<file path="src/rtl/program_loader.sv">
// Byte-stream boot loader: parses a framed, XOR-checksummed program image,
// writes big-endian words into program memory and releases the CPU once the
// checksum matches. Any oversize frame or bad checksum parks it in ERROR.
module program_loader #(
    parameter int MEM_WORDS      = 64,
    parameter int TIMEOUT_CYCLES = 1000000
) (
    input  logic        clk,
    input  logic        reset,
    input  logic [7:0]  rx_data,
    input  logic        rx_valid,
    output logic [31:0] pmemaddr,
    output logic [31:0] pmemdata,
    output logic        pmemwe,
    output logic        cpustate,
    output logic        error,
    output logic [15:0] words_loaded
);

    // The idle counter only needs to reach TIMEOUT_CYCLES-1: the abort fires
    // on the idle cycle that would make it TIMEOUT_CYCLES.
    localparam int            TW     = (TIMEOUT_CYCLES > 1) ? $clog2(TIMEOUT_CYCLES) : 1;
    localparam logic [TW-1:0] TLAST  = TW'(TIMEOUT_CYCLES - 1);
    localparam logic [31:0]   MAXW   = 32'(MEM_WORDS);

    typedef enum logic [2:0] {
        S_LEN,
        S_LOAD,
        S_CHECK,
        S_RUN,
        S_ERROR
    } state_t;

    state_t        state;
    state_t        state_nxt;

    logic [1:0]    byte_cnt;
    logic [15:0]   word_idx;
    logic [15:0]   nwords;
    logic [7:0]    acc;
    logic [TW-1:0] tcnt;
    logic [31:0]   shift_p0;

    logic [31:0]   wr_addr_p1;
    logic [31:0]   wr_data_p1;
    logic          vld_p1;
    logic [15:0]   wl_p1;

    logic          accept;
    logic          in_frame;
    logic          timeout;
    logic          last_byte;
    logic          last_word;
    logic [31:0]   full_word;

    // Byte acceptance, idle-timeout detection and the word being completed.
    always_comb begin
        accept    = 1'b0;
        in_frame  = 1'b0;
        timeout   = 1'b0;
        last_byte = (byte_cnt == 2'd3);
        last_word = (word_idx == (nwords - 16'd1));
        full_word = {shift_p0[23:0], rx_data};
        case (state)
            S_LEN: begin
                accept   = rx_valid;
                in_frame = (byte_cnt != 2'd0);
            end
            S_LOAD, S_CHECK: begin
                accept   = rx_valid;
                in_frame = 1'b1;
            end
            default: begin
                accept   = 1'b0;
                in_frame = 1'b0;
            end
        endcase
        timeout = in_frame && !rx_valid && (tcnt == TLAST);
    end

    // State register.
    always_ff @(posedge clk) begin
        if (reset) begin
            state <= S_LEN;
        end else begin
            state <= state_nxt;
        end
    end

    // Frame sequencing: count, payload, checksum, then a terminal state.
    always_comb begin
        state_nxt = state;
        case (state)
            S_LEN: begin
                if (accept && last_byte) begin
                    if (full_word > MAXW) begin
                        state_nxt = S_ERROR;
                    end else if (full_word == 32'd0) begin
                        state_nxt = S_CHECK;
                    end else begin
                        state_nxt = S_LOAD;
                    end
                end
            end
            S_LOAD: begin
                if (timeout) begin
                    state_nxt = S_LEN;
                end else if (accept && last_byte && last_word) begin
                    state_nxt = S_CHECK;
                end
            end
            S_CHECK: begin
                if (timeout) begin
                    state_nxt = S_LEN;
                end else if (accept) begin
                    state_nxt = (rx_data == acc) ? S_RUN : S_ERROR;
                end
            end
            default: state_nxt = state;
        endcase
    end

    // Byte assembly, checksum accumulation and idle timer.
    always_ff @(posedge clk) begin
        if (reset) begin
            byte_cnt <= 2'd0;
            word_idx <= 16'd0;
            nwords   <= 16'd0;
            acc      <= 8'd0;
            tcnt     <= '0;
        end else if (timeout) begin
            byte_cnt <= 2'd0;
            word_idx <= 16'd0;
            acc      <= 8'd0;
            tcnt     <= '0;
        end else if (accept) begin
            tcnt     <= '0;
            byte_cnt <= byte_cnt + 2'd1;
            if (state != S_CHECK) begin
                acc <= acc ^ rx_data;
            end
            if (state == S_LEN && last_byte) begin
                nwords <= full_word[15:0];
            end
            if (state == S_LOAD && last_byte) begin
                word_idx <= word_idx + 16'd1;
            end
        end else if (in_frame) begin
            tcnt <= tcnt + 1'b1;
        end
    end

    // Shift register holding the count bytes or the word under assembly.
    always_ff @(posedge clk) begin
        if (accept) begin
            shift_p0 <= full_word;
        end
    end

    // ---- p0 -> p1: completed word becomes a one-cycle memory write ----
    // Write port: pulse on completion, address/data held until the next write.
    always_ff @(posedge clk) begin
        if (reset) begin
            vld_p1     <= 1'b0;
            wr_addr_p1 <= 32'd0;
            wr_data_p1 <= 32'd0;
            wl_p1      <= 16'd0;
        end else begin
            vld_p1 <= 1'b0;
            if (timeout) begin
                wl_p1 <= 16'd0;
            end else if (accept && state == S_LOAD && last_byte) begin
                vld_p1     <= 1'b1;
                wr_addr_p1 <= {14'd0, word_idx, 2'b00};
                wr_data_p1 <= full_word;
                wl_p1      <= word_idx + 16'd1;
            end
        end
    end

    // Status and write-port outputs come straight from registers.
    always_comb begin
        pmemwe       = vld_p1;
        pmemaddr     = wr_addr_p1;
        pmemdata     = wr_data_p1;
        words_loaded = wl_p1;
        cpustate     = (state == S_RUN);
        error        = (state == S_ERROR);
    end

endmodule
</file>
<file path="config.mk">
export PLATFORM = ihp-sg13g2
export DESIGN_NAME = program_loader
export DESIGN_NICKNAME = d
export VERILOG_FILES = /design/src/rtl/program_loader.sv
export SDC_FILE = /design/constraint.sdc
export NUM_CORES = 1
export LEC_CHECK = 0
export ABC_AREA = 1
export CELL_PAD_IN_SITES_DETAIL_PLACEMENT = 1
export CELL_PAD_IN_SITES_GLOBAL_PLACEMENT = 2
export CORE_MARGIN = 24
export CORE_UTILIZATION = 43
export CTS_CLUSTER_DIAMETER = 60
export DETAILED_ROUTE_END_ITERATION = 7
export DONT_BUFFER_PORTS = 1
export PLACE_DENSITY_LB_ADDON = 0.1
export SYNTH_ARGS = -nofsm -noshare
export SYNTH_HDL_FRONTEND = slang
export SYNTH_SLANG_ARGS = --single-unit
</file>
<file path="constraint.sdc">
create_clock -name clk -period 3.85 [get_ports clk]
set_input_delay 0.1925 -clock clk [delete_from_list [all_inputs] [get_ports clk]]
set_output_delay 0.1925 -clock clk [all_outputs]
set_load 0.02 [all_outputs]
</file>
# Yosys cells after proc, flatten, opt, wreduce, memory -nomap -nowiden
# Index checks and enable logic that the tools add are counted.
# word_totals
ff_bits,154
in_bits,11
out_inout_bits,83
wordCells,64
# classes
addsub,4
n_lt_le_gt_ge,1
n_eq_ne,12
mux,12
n_bitwise,2
n_reduce_logical,22
# op_table
op,count
"> comparator 32 x 7 -> 1 bit, second input constant",1
zero test 32 bit,1
two-way mux 3 bit,7
"adder 20 x 1 -> 20 bit, second input constant",1
"== test 20 bit, second input constant",1
"adder 16 x 1 -> 16 bit, second input constant",1
== test 16 bit,1
"subtractor 16 x 1 -> 16 bit, second input constant",1
one-hot mux 3 bit (3 select lines),1
== test 8 bit,1
logical AND 1 bit,8
bitwise XOR 8 bit,1
"== test 3 x 2 -> 1 bit, second input constant",2
"!= test 3 bit, second input constant",2
AND reduction 2 bit,3
OR reduction 3 bit,2
AND reduction 4 bit,1
OR reduction 2 bit,2
"== test 3 x 1 -> 1 bit, second input constant",1
"== test 3 bit, second input constant",1
zero test 3 bit,1
"!= test 3 x 2 -> 1 bit, second input constant",1
AND reduction 3 bit,1
nonzero test 3 bit,1
other kinds (9),10

# Logic depth before layout (Yosys ltp)
# Gate-level depths: netlist (run 1).
# depth
ltp_word,8
ltp_mapped,18
depth_no_buf,18

# Worst setup path before layout (run 1)
# Ideal clock, no wire load.
# synth_timing
path_kind,register to register
from,register state[1]
to,register tcnt[17]
setup_ps,125
t_arrival_ps,1553
required_time_ps,3725
path_slack_ps,2172
stages_incl_launch_ff,17
n_path_buf,0
period_less_slack_ps,1678
path_cell_list,dfrbpq_1 inv_2 nor3_2 nor2_2 nand2_2 inv_4 nor3_2 nand2_2 nor3_2 nand2_2 nor3_2 nand2_2 nor3_2 and2_2 nand2_2 nor3_1 nor3_2
# synth_between
elab_chain_cells,6
elab_cells_between_ends,10
classes_between,2 x eq/ne; 2 x mux; 6 x reduce/logical
# synth_lines
item,line,rtl
from (decl),34,state_t state;
from (signal assigned),86,state <= state_nxt;
== test 3 x 1 -> 1 bit or == test 3 x 2 -> 1 bit (tied branches),64,case (state)
OR reduction 2 bit,64,
one-hot mux 1 bit (2 select lines),64,
logical AND 1 bit (2 in series),78,timeout = in_frame && !rx_valid && (tcnt == TLAST);
OR reduction 3 bit (no source line),--,
to (signal assigned),149,tcnt <= tcnt + 1'b1;
to (decl),41,logic [TW-1:0] tcnt;
# Parallel ways exist; a longest one is shown, timed or not.
# A chain may end at the register's enable or synchronous reset.

# Final worst setup path (run 1)
# layout_timing
from,register state[2]
to,register wl_p1[9] (netlist: words_loaded[9])
# layout_between
elab_chain_cells,6
elab_cells_between_ends,12
classes_between,2 x eq/ne; 2 x mux; 8 x reduce/logical
# layout_lines
item,line,rtl
== test 3 x 1 -> 1 bit or == test 3 x 2 -> 1 bit (tied branches),"64, 172",
OR reduction 2 bit,64,
one-hot mux 1 bit (2 select lines),64,
logical AND 1 bit (2 in series),78,
OR reduction 2 bit (no source line),--,
to (signal assigned),176,wl_p1 <= word_idx + 16'd1;
to (decl),47,logic [15:0] wl_p1;
# Parallel ways exist; a longest one is shown, timed or not.

==> run_results.csv, run 1 <==
group,metric,value,unit
run_status,outcome,"finished, violations left",
run_status,violations,"max-fanout violations",
yosys,ys_top_cells_by_area,"dfrbpq_1, o21ai_1, nand2_1",
detailed_routing,drcViolationCount,0,
detailed_routing,drtPass1Iterations,4,
yosys,syn_area,12190,µm²
critical_path,startpoint_type,"register",
die,die_y,216.4,µm
yosys,ys_seq_area_share,55.46,%
grt,gr-usage-all-layers,7.781,%
yosys,syn_inst,789,
timing,maxSlewViolCount,0,
die,core_area,27310,µm²
timing,setup_viol,0,
critical_path,r2r-end,"words_loaded[9]",
clocking,cts_tree,"done",
grt,antenna_found_initial,0,
clocking,cts.path.max_buffers,3,
timing,tightest_slew,430.8,ps
power_and_ir_drop,power_density,293.1,nW/µm²
critical_path,reg2reg_slack,1540,ps
yosys,avgSynthCellArea,15.45,µm²
grt,grt_max_degree,17,
power_and_ir_drop,p_sw,866.1,µW
clocking,cts.sinks,138,
flow_run,cap_violations,0,
clocking,h-tree-depth,5,
timing,skew,5.610,ps
timing,slew_headroom,82.82,%
die,ios,94,
power_and_ir_drop,p_leak,751.3,nW
placement,gp_congestion,0.5507,
critical_path,crit_required,4090,ps
power_and_ir_drop,clkPwrFrac,40.4,%
clocking,numCtsBuffers,49,
timing,fmax,432.5,MHz
clocking,cts_root_buf,"buf_8",
timing,fin_tns_setup,0,ps
grt,gr-total-overflow,0,
timing,hold_viol,0,
detailed_routing,vias,5565,
detailed_routing,wire_per_inst,27.21,µm
timing,drv_fanout,1,
detailed_routing,drt-total-wl,27150,µm
critical_path,path_class,"reg -> reg",
finish,n_antenna_cell,0,
yosys,ys_ff_latch,138,
finish,fin_cells,998,
die,die_w,216.4,µm
finish,drive_gt1_share,7.715,%
timing,finalCritPeriodShare,60.05,%
placement,dp_hpwl,21040,µm
yosys,ys.warnings.count,1,
yosys,ys_types,27,
clocking,cts_resized,0,
detailed_routing,ant_nets,0,
die,taps,0,
critical_path,startpoint,"state[2]",
critical_path,reg2reg_depth,16,
die,start_util,44.64,%
placement,dp.cells,930,
grt,grt_pass1_wl,41710,µm
grt,grt_pass1_vias,5971,
critical_path,crit_end,"words_loaded[9]",
placement,portBuffers,0,
die,rows,43,
critical_path,endpoint_kind,"register",
detailed_routing,via_per_inst,5.576,
critical_path,crit_path_max_fanout,8,
power_and_ir_drop,p_int,3.501,mW
yosys,synth_largest_area_cell,"dfrbpq_1",
power_and_ir_drop,vdd_drop_max,5100,µV
critical_path,r2r-start,"state[2]",
timing,rsz0062_at_grt,"no",
die,dieArea,46820,µm²
critical_path,cp.arrival,2550,ps
finish,area_delta_synth_final,22.25,%
worst_hold_path,hp-class,"in -> reg",
power_and_ir_drop,combPwrFrac,9.0,%
finish,nets,1001,
power_and_ir_drop,swShare,19.83,%
finish,most-common-layout-cells,"dfrbpq_1, tiehi, inv_1",
clocking,path_clk_slew,20,ps
detailed_routing,drtIter0Drc,307,
timing,layout_min_cycle_time,2312,ps
power_and_ir_drop,seqPwrFrac,50.6,%
yosys,synth_top_cell_area_share,55.46,%
clocking,clk_latency,370,ps
==> how the worst min path moves through the flow <==
| stage | startpoint | end | slack (ps) | depth (start not counted) |
|---|---|---|---|---|
| 4_1_cts | rx_data[6] | pmemdata[6] | 5 | 2 |
| 5_1_grt | rx_data[6] | shift_p0[6] | 9 | 2 |
| 3_5_place_dp | reset | pmemaddr[15] | 260 | 1 |
| 6_report | rx_data[6] | pmemdata[6] | 3 | 2 |
| 3_3_place_gp | reset | pmemaddr[15] | 260 | 1 |
| 2_1_floorplan | shift_p0[10] | shift_p0[10] | 270 | 2 |
==> synthesized netlist by cell type, drive strengths merged <==
library cell  number
a21o               1
a21oi             81
a22oi              2
and2               1
and3               2
buf               51
dfrbpq           138
inv              104
nand2            111
nand3             28
nand4             10
nor2              69
nor2b              9
nor3              55
nor4               8
o21ai             94
tiehi              1
tielo              1
xnor2             14
xor2               9
==> power groups by stage <==
| stage | combinational [mW] | clock, mW | sequential, mW |
|---|---|---|---|
| after CTS | 0.392 | 1.78 | 2.21 |
| final | 0.394 | 1.76 | 2.21 |
| after global placement | 0.365 | 0 | 2.23 |
| after global routing | 0.448 | 1.86 | 2.23 |
| after floorplan | 0.298 | 0 | 2.20 |
| after detailed placement | 0.378 | 0 | 2.23 |
==> what timing repair did <==
| action | in CTS | in global routing |
|---|---|---|
| setup buffers | 0 | 0 |
| hold buffers | 9 | 0 |
| hold endpoints to repair | 25 | 0 |
==> cells by family after synthesis <==
kind of cell              after synthesis  synth area share, %
buffers and inverters                 155                7.903
and+or+nand+nor                       293                20.48
xor gates and xnor gates               23                2.739
AOI/OAI and AO/OA                     178                13.31
DFF                                   138                55.46
other                                   2               0.1191
==> layer usage <==
layer   wire length (µm)  share of wire, %  up-vias  global-route usage [%]
Metal1                 -                 -     2935                       -
Metal2             15110                56     2555                   20.05
Metal3             11450                42       75                   11.88
Metal4               593               2.2        0                 0.07381
Metal5                 0                 0        -                       0
==> metrics by stage <==
stage | total power, mW | hold slack, ps | setup WS (ps) | util (%) | area (µm²)
after floorplan | 2.493 | 267.9 | 2172 | - | 13290
after global placement | 2.590 | 256.4 | 1761 | 48.33 | 13200
after detailed placement | 2.606 | 257.0 | 1547 | 48.33 | 13200
after CTS | 4.388 | 5.385 | 1528 | 54.58 | 14900
after global routing | 4.532 | 9.206 | 1280 | 54.58 | 14900
final | 4.368 | 2.804 | 1538 | 54.58 | 14900
==> state kept, by name, indices dropped and copies added, names as in the netlist <==
name / count
shift_p0: 24
byte_cnt: 2
acc: 8
pmemwe: 1
pmemdata: 32
tcnt: 20
state: 3
words_loaded: 11
pmemaddr: 16
nwords: 16
word_idx: 5
==> area by class of cell <==
| type | count | area, µm² |
|---|---|---|
| clock inverter | 10 | 54.43 |
| timing repair buffer | 49 | 437.3 |
| sequential | 138 | 6760 |
| multi-input combinational | 494 | 4453 |
| tie | 154 | 1118 |
| clock buffer | 49 | 1504 |
| inverter | 104 | 577.0 |
| fill | 1868 | 12400 |
==> worst max-delay path, stage by stage, from the launching register on <==
cell and delay, ps:
dfrbpq_1 230, a21oi_1 90, nand2_1 240, nor3_2 170
inv_1 70, nor2_1 250, inv_2 150, nor2_2 110
nand2_1 80, nor2_1 120, nand2_1 70, inv_1 70
nand2_1 130, nor3_2 170, nand2_2 90, o21ai_1 100
a21oi_1 40
Note: power is estimated with default switching activity, not from simulation.
==> inputs of run 2 (changes only) <==
--- a/config.mk
+++ b/config.mk
@@ -5,11 +5,11 @@
 export SDC_FILE = /design/constraint.sdc
 export NUM_CORES = 1
 export LEC_CHECK = 0
-export ABC_AREA = 1
+export ABC_AREA = 0
 export CELL_PAD_IN_SITES_DETAIL_PLACEMENT = 1
 export CELL_PAD_IN_SITES_GLOBAL_PLACEMENT = 2
 export CORE_MARGIN = 24
-export CORE_UTILIZATION = 43
+export CORE_UTILIZATION = 37
 export CTS_CLUSTER_DIAMETER = 60
 export DETAILED_ROUTE_END_ITERATION = 7
 export DONT_BUFFER_PORTS = 1
==> constraint.sdc (replaced) <==
create_clock -name clk -period 1.94 [get_ports clk]
set_input_delay 0.097 -clock clk [delete_from_list [all_inputs] [get_ports clk]]
set_output_delay 0.097 -clock clk [all_outputs]
set_load 0.02 [all_outputs]
==> run 2 against run 1 <==
  * The flow finishes with violations (negative hold slack, max-fanout violations)
  * First-iteration DRC count down 47%
  * Worst hold slack got worse by 18 ps
  * Sequential power is 85% higher
  * Non-clock buffer count rose by 26
  * Clock skew about the same
  * Area after synthesis is 3.2% higher
  * Global-route usage down 1.1 points
  * Synthesized cell count down 5.4%
  * Maximum frequency increased by 26%
==> run_results.csv, run 2 <==
group,metric,value,unit
detailed_routing,drcViolationCount,0,
yosys,synth_top_cell_area_share,53.73,%
finish,largest_reg_flops,32,
grt,grt_pass1_vias,5697,
critical_path,endpoint_kind,"register",
die,start_util,37.62,%
detailed_routing,wire_per_inst,28.78,µm
placement,gp_congestion,0.5121,
critical_path,cpPeakStageDelay,390,ps
flow_run,cap_violations,0,
yosys,ys.flop_type,"dfrbpq_1",
yosys,synth_largest_area_cell,"dfrbpq_1",
power_and_ir_drop,p_leak,1127,nW
detailed_routing,ant_nets,0,
timing,tightest_slew,429.2,ps
yosys,ys.warnings.count,1,
critical_path,startpoint_type,"register",
yosys,syn_inst,746,
clocking,cts.sinks,138,
yosys,ys_types,33,
clocking,cts_tree,"done",
critical_path,crit_required,2190,ps
run_status,violations,"negative hold slack, max-fanout violations",
timing,maxSlewViolCount,0,
die,dieArea,54010,µm²
clocking,clk_latency,370,ps
critical_path,cp.arrival,2090,ps
power_and_ir_drop,clkPwrFrac,44.5,%
die,die_y,232.4,µm
finish,nets,956,
yosys,syn_area,12580,µm²
yosys,yosys-top-cells-count,"nand2_1, dfrbpq_1, a21oi_1",
detailed_routing,drtIter0Drc,164,
timing,setup_slack,105.3,ps
power_and_ir_drop,power_density,516.1,nW/µm²
clocking,cts_resized,0,
placement,place_ws,130.0,ps
detailed_routing,drtPass1Iterations,4,
power_and_ir_drop,finalPower,7.879,mW
clocking,path_clk_slew,30,ps
timing,setup_viol,0,
clocking,h-tree-depth,5,
finish,area_delta_synth_final,21.33,%
power_and_ir_drop,vdd_drop_max,8836,µV
detailed_routing,vias,5260,
power_and_ir_drop,p_int,6.584,mW
clocking,cts_root_buf,"buf_8",
placement,portBuffers,0,
detailed_routing,drt-total-wl,27430,µm
timing,hold_viol,1,
timing,fin_tns_setup,0,ps
power_and_ir_drop,combPwrFrac,3.7,%
timing,fmax,545.0,MHz
critical_path,crit_chain,"buf_1 > nor2_1 > nand4_1 > buf_1 > buf_1 > nand2_1 > a21oi_1 > dlygate4sd3_1",
grt,grt_max_degree,66,
timing,rsz0062_at_grt,"no",
die,ios,94,
timing,finalCritPeriodShare,94.57,%
grt,gr-total-overflow,0,
finish,fin_util,45.65,%
timing,layout_min_cycle_time,1835,ps
die,core_area,33440,µm²
run_status,outcome,"finished, violations left",
critical_path,crit_path_max_fanout,8,
grt,gr-usage-all-layers,6.685,%
yosys,ys_seq_area_share,53.73,%
finish,final_common_cell,"nand2_1",
power_and_ir_drop,seqPwrFrac,51.8,%
detailed_routing,via_per_inst,5.519,
clocking,cts.path.max_buffers,3,
grt,grt_pass1_wl,41280,µm
yosys,yosysMostFrequentCell,"nand2_1",
power_and_ir_drop,swShare,16.43,%
clocking,numCtsBuffers,49,
placement,dp_hpwl,19990,µm
timing,skew,5.479,ps
yosys,avgSynthCellArea,16.87,µm²
power_and_ir_drop,p_sw,1.294,mW
critical_path,cp_slowest_cell,"dlygate4sd3_1",
finish,drive_gt1_share,6.086,%
timing,slew_headroom,82.88,%
die,die_w,232.4,µm
yosys,ys_top_cells_by_area,"dfrbpq_1, nand2_1, a21oi_1",
critical_path,path_common_cell,"buf_1",
finish,most-common-layout-cells,"nand2_1, dfrbpq_1, tiehi",
critical_path,path_class,"reg -> reg",
worst_hold_path,hp-class,"in -> reg",
yosys,ys_ff_latch,138,
die,rows,48,
die,taps,0,
finish,n_antenna_cell,0,
timing,hold_ws,-15.32,ps
timing,drv_fanout,1,
grt,antenna_found_initial,0,
run 2: final cells by class:
type | count | area [µm²]
multi-input cells | 518 | 5122
clock inverters | 10 | 54.43
tie cells | 154 | 1118
repair buffers | 75 | 658.6
flip-flops and latches | 138 | 6760
inverters | 9 | 48.99
clock buffers | 49 | 1504
fillers | 2267 | 18180
run 2: path summary, 6_finish.rpt:
kind,start,to,cells past startpoint,slack [ps]
worst min-delay path,rx_data[6],state[1],3,-20
worst max-delay path,state[1],pmemdata[7],8,110
worst max register to register,state[1],pmemdata[7],8,110
worst min register to register,shift_p0[19],pmemdata[27],2,310
run 2: cells by family after synthesis:
kind of cell	count (synthesis)	share of synthesized area [%]
XOR/XNOR	67	7.729
AND/OR/NAND/NOR	336	22.42
flip-flops	138	53.73
buffers and inverters	88	5.451
AO/OA/AOI/OAI	88	6.661
multiplexers	27	3.893
other	2	0.1154
run 2: layer usage:
| metal | GRT usage, % | vias to the layer above | wire [µm] |
|---|---|---|---|
| Metal1 | - | 2822 | - |
| Metal2 | 16.24 | 2385 | 14460 |
| Metal3 | 10.98 | 53 | 12630 |
| Metal4 | 0.06433 | 0 | 341 |
| Metal5 | 0 | - | 0 |
run 2: what timing repair did:
action | CTS | global route
setup buffers | 0 | 1
endpoints found under the hold margin | 82 | 0
setup endpoints to repair | 0 | 7
hold buffers | 12 | 0
run 2: through the flow:
step                std cells  instance area [µm²]
finish                    953                15270
global route              953                15270
CTS                       941                15180
detailed placement        870                13420
global placement          870                13420
floorplan                 898                13690
run 2: power groups by stage:
stage | Clock, mW | Sequential, mW | Combinational, mW
floorplan | 0 | 4.07 | 0.244
global placement | 0 | 4.12 | 0.236
detailed placement | 0 | 4.12 | 0.241
CTS | 3.56 | 4.09 | 0.278
global route | 3.70 | 4.10 | 0.328
finish | 3.50 | 4.08 | 0.290
run 2: critical path: cells and delay by family (launching register included):
family / cells / cell delay [ps]
flip-flops: 1 / 270
AND/OR/NAND/NOR: 3 / 490
AO/OA/AOI/OAI: 1 / 60
buffers and inverters: 4 / 900
==> inputs of run 3 (changes only) <==
--- a/config.mk
+++ b/config.mk
@@ -14,6 +14,7 @@
 export DETAILED_ROUTE_END_ITERATION = 7
 export DONT_BUFFER_PORTS = 1
 export PLACE_DENSITY_LB_ADDON = 0.1
+export SETUP_SLACK_MARGIN = 0.15
 export SYNTH_ARGS = -nofsm -noshare
 export SYNTH_HDL_FRONTEND = slang
 export SYNTH_SLANG_ARGS = --single-unit
==> run 3 against run 2 <==
  * The run ends with max-fanout violations unresolved
  * First-iteration DRC count is the same
  * Clock-buffer cell count is the same
  * Cell count grew 0.31%
  * Core utilization grew 0.14 points
  * Global-route usage is essentially flat
  * Die area is the same
  * Flip-flop and latch count is the same
  * Sequential power is essentially flat
  * Via count grew 0.48%
  * Highest routed layer is now Metal5
  * Power is essentially flat
  * Largest power group unchanged
==> run_results.csv, run 3 (synthesized netlist as in run 2, its figures left out) <==
group,metric,value,unit
worst_hold_path,hold_path.startpoint,"rx_valid",
timing,layout_min_cycle_time,1654,ps
detailed_routing,drtIter0Drc,164,
grt,grt_max_degree,66,
timing,hold_viol,0,
grt,antenna_found_initial,0,
die,ios,94,
detailed_routing,via_per_inst,5.528,
clocking,h-tree-depth,5,
critical_path,startpoint,"state[0]",
detailed_routing,vias,5285,
finish,drive_gt1_share,6.590,%
placement,portBuffers,0,
die,start_util,37.62,%
finish,area_delta_synth_final,21.69,%
critical_path,crit_path_max_fanout,8,
placement,dp_hpwl,19990,µm
die,die_y,232.4,µm
critical_path,crit_required,2190,ps
timing,setup_viol,0,
detailed_routing,drtPass1Iterations,4,
placement,gp_congestion,0.5121,
critical_path,r2r-end,"shift_p0[18]",
worst_hold_path,hold_path_depth,4,
detailed_routing,ant_nets,0,
critical_path,startpoint_type,"register",
die,rows,48,
critical_path,endpoint_kind,"register",
critical_path,crit_chain,"buf_1 > nand2_1 > nand2_1 > buf_2 > buf_1 > buf_1 > mux2_1",
power_and_ir_drop,vdd_drop_max,5982,µV
critical_path,path_class,"reg -> reg",
timing,setup_slack,285.7,ps
clocking,cts_tree,"done",
timing,skew,5.253,ps
clocking,clk_latency,370,ps
critical_path,path_common_cell,"buf_1",
grt,gr-total-overflow,0,
run_status,outcome,"finished, violations left",
grt,gr-usage-all-layers,6.694,%
timing,fin_tns_setup,0,ps
finish,nets,959,
clocking,path_clk_slew,20,ps
detailed_routing,drcViolationCount,0,
flow_run,cap_violations,0,
finish,largest_reg_flops,32,
timing,tightest_slew,432.4,ps
critical_path,cp_slowest_cell,"buf_1",
power_and_ir_drop,p_leak,1124,nW
finish,n_antenna_cell,0,
finish,final_common_cell,"nand2_1",
finish,fin_util,45.78,%
clocking,numCtsBuffers,49,
worst_hold_path,hp-class,"in -> reg",
critical_path,reg2reg_slack,290,ps
timing,slew_headroom,82.75,%
timing,drv_fanout,1,
die,dieArea,54010,µm²
timing,maxSlewViolCount,0,
critical_path,cpPeakStageDelay,260,ps
clocking,cts.path.max_buffers,3,
clocking,cts.sinks,138,
finish,most-common-layout-cells,"nand2_1, dfrbpq_1, tiehi",
timing,fmax,604.5,MHz
placement,place_ws,130.0,ps
detailed_routing,drt-total-wl,27540,µm
clocking,cts_root_buf,"buf_8",
power_and_ir_drop,power_density,514.8,nW/µm²
critical_path,r2r-start,"state[0]",
timing,rsz0062_at_grt,"no",
critical_path,cp.arrival,1900,ps
detailed_routing,wire_per_inst,28.81,µm
critical_path,reg2reg_depth,7,
die,core_area,33440,µm²
die,taps,0,
run_status,violations,"max-fanout violations",
die,die_w,232.4,µm
timing,finalCritPeriodShare,85.27,%
grt,grt_pass1_vias,5688,
grt,grt_pass1_wl,41310,µm
worst_hold_path,min_to,"byte_cnt[1]",
## run 3: changes by cell type in the layout (fill, tap and decap cells not counted), sizes merged
| cell | before | now |
|---|---|---|
| dlygate4sd3 | 12 | 11 |
| buf | 112 | 116 |
## run 3: repair_timing
action / in CTS / in global routing
pin swaps: 1 / 3
hold buffers: 11 / 0
hold endpoints to repair: 82 / 0
setup buffers: 1 / 4
endpoints found under the setup margin: 1 / 15
resized for setup: 0 / 3
## run 3: how the worst max path moves through the flow
stage	depth (start not counted)	endpoint	slack [ps]
floorplan	8	word_idx[12]	490
global placement	7	words_loaded[2]	160
detailed placement	7	state[1]	130
CTS	7	state[1]	210
global route	8	pmemaddr[3]	140
finish	7	shift_p0[18]	290
## run 3: layout make-up
| cell class | count | area (µm²) |
|---|---|---|
| Multi-Input combinational cell | 518 | 5144 |
| Timing Repair Buffer | 78 | 682.2 |
| Sequential cell | 138 | 6760 |
| Inverter | 9 | 48.99 |
| Clock inverter | 10 | 54.43 |
| Fill cell | 2266 | 18130 |
| Clock buffer | 49 | 1504 |
| Tie cell | 154 | 1118 |
## run 3: worst max-delay path: cells and delay by family (launching register included)
| family | cells | cell delay (ps) |
|---|---|---|
| buffers and inverters | 4 | 810 |
| and+or+nand+nor | 2 | 280 |
| DFF | 1 | 230 |
| muxes | 1 | 220 |
## run 3: layer usage
metal	wire (µm)	vias up	track usage (%)
Metal5	7	-	0
Metal4	203	3	0.06433
Metal3	12640	49	11.00
Metal2	14690	2404	16.26
Metal1	-	2829	-
## run 3: power by group
part / switching, mW / internal, mW
Clock: 1.04 / 2.46
Sequential: 0.0864 / 4.00
Combinational: 0.165 / 0.130
Total: 1.29 / 6.59
## run 3: per-stage QoR
step | power (mW) | instance area [µm²] | instances | hold slack (ps)
6_report | 7.882 | 15310 | 956 | 18.57
5_1_grt | 8.128 | 15310 | 956 | 18.23
4_1_cts | 7.922 | 15170 | 941 | 7.384
3_5_place_dp | 4.359 | 13420 | 870 | 183.3
3_3_place_gp | 4.352 | 13420 | 870 | 185.5
2_1_floorplan | 4.319 | 13690 | 898 | 283.1
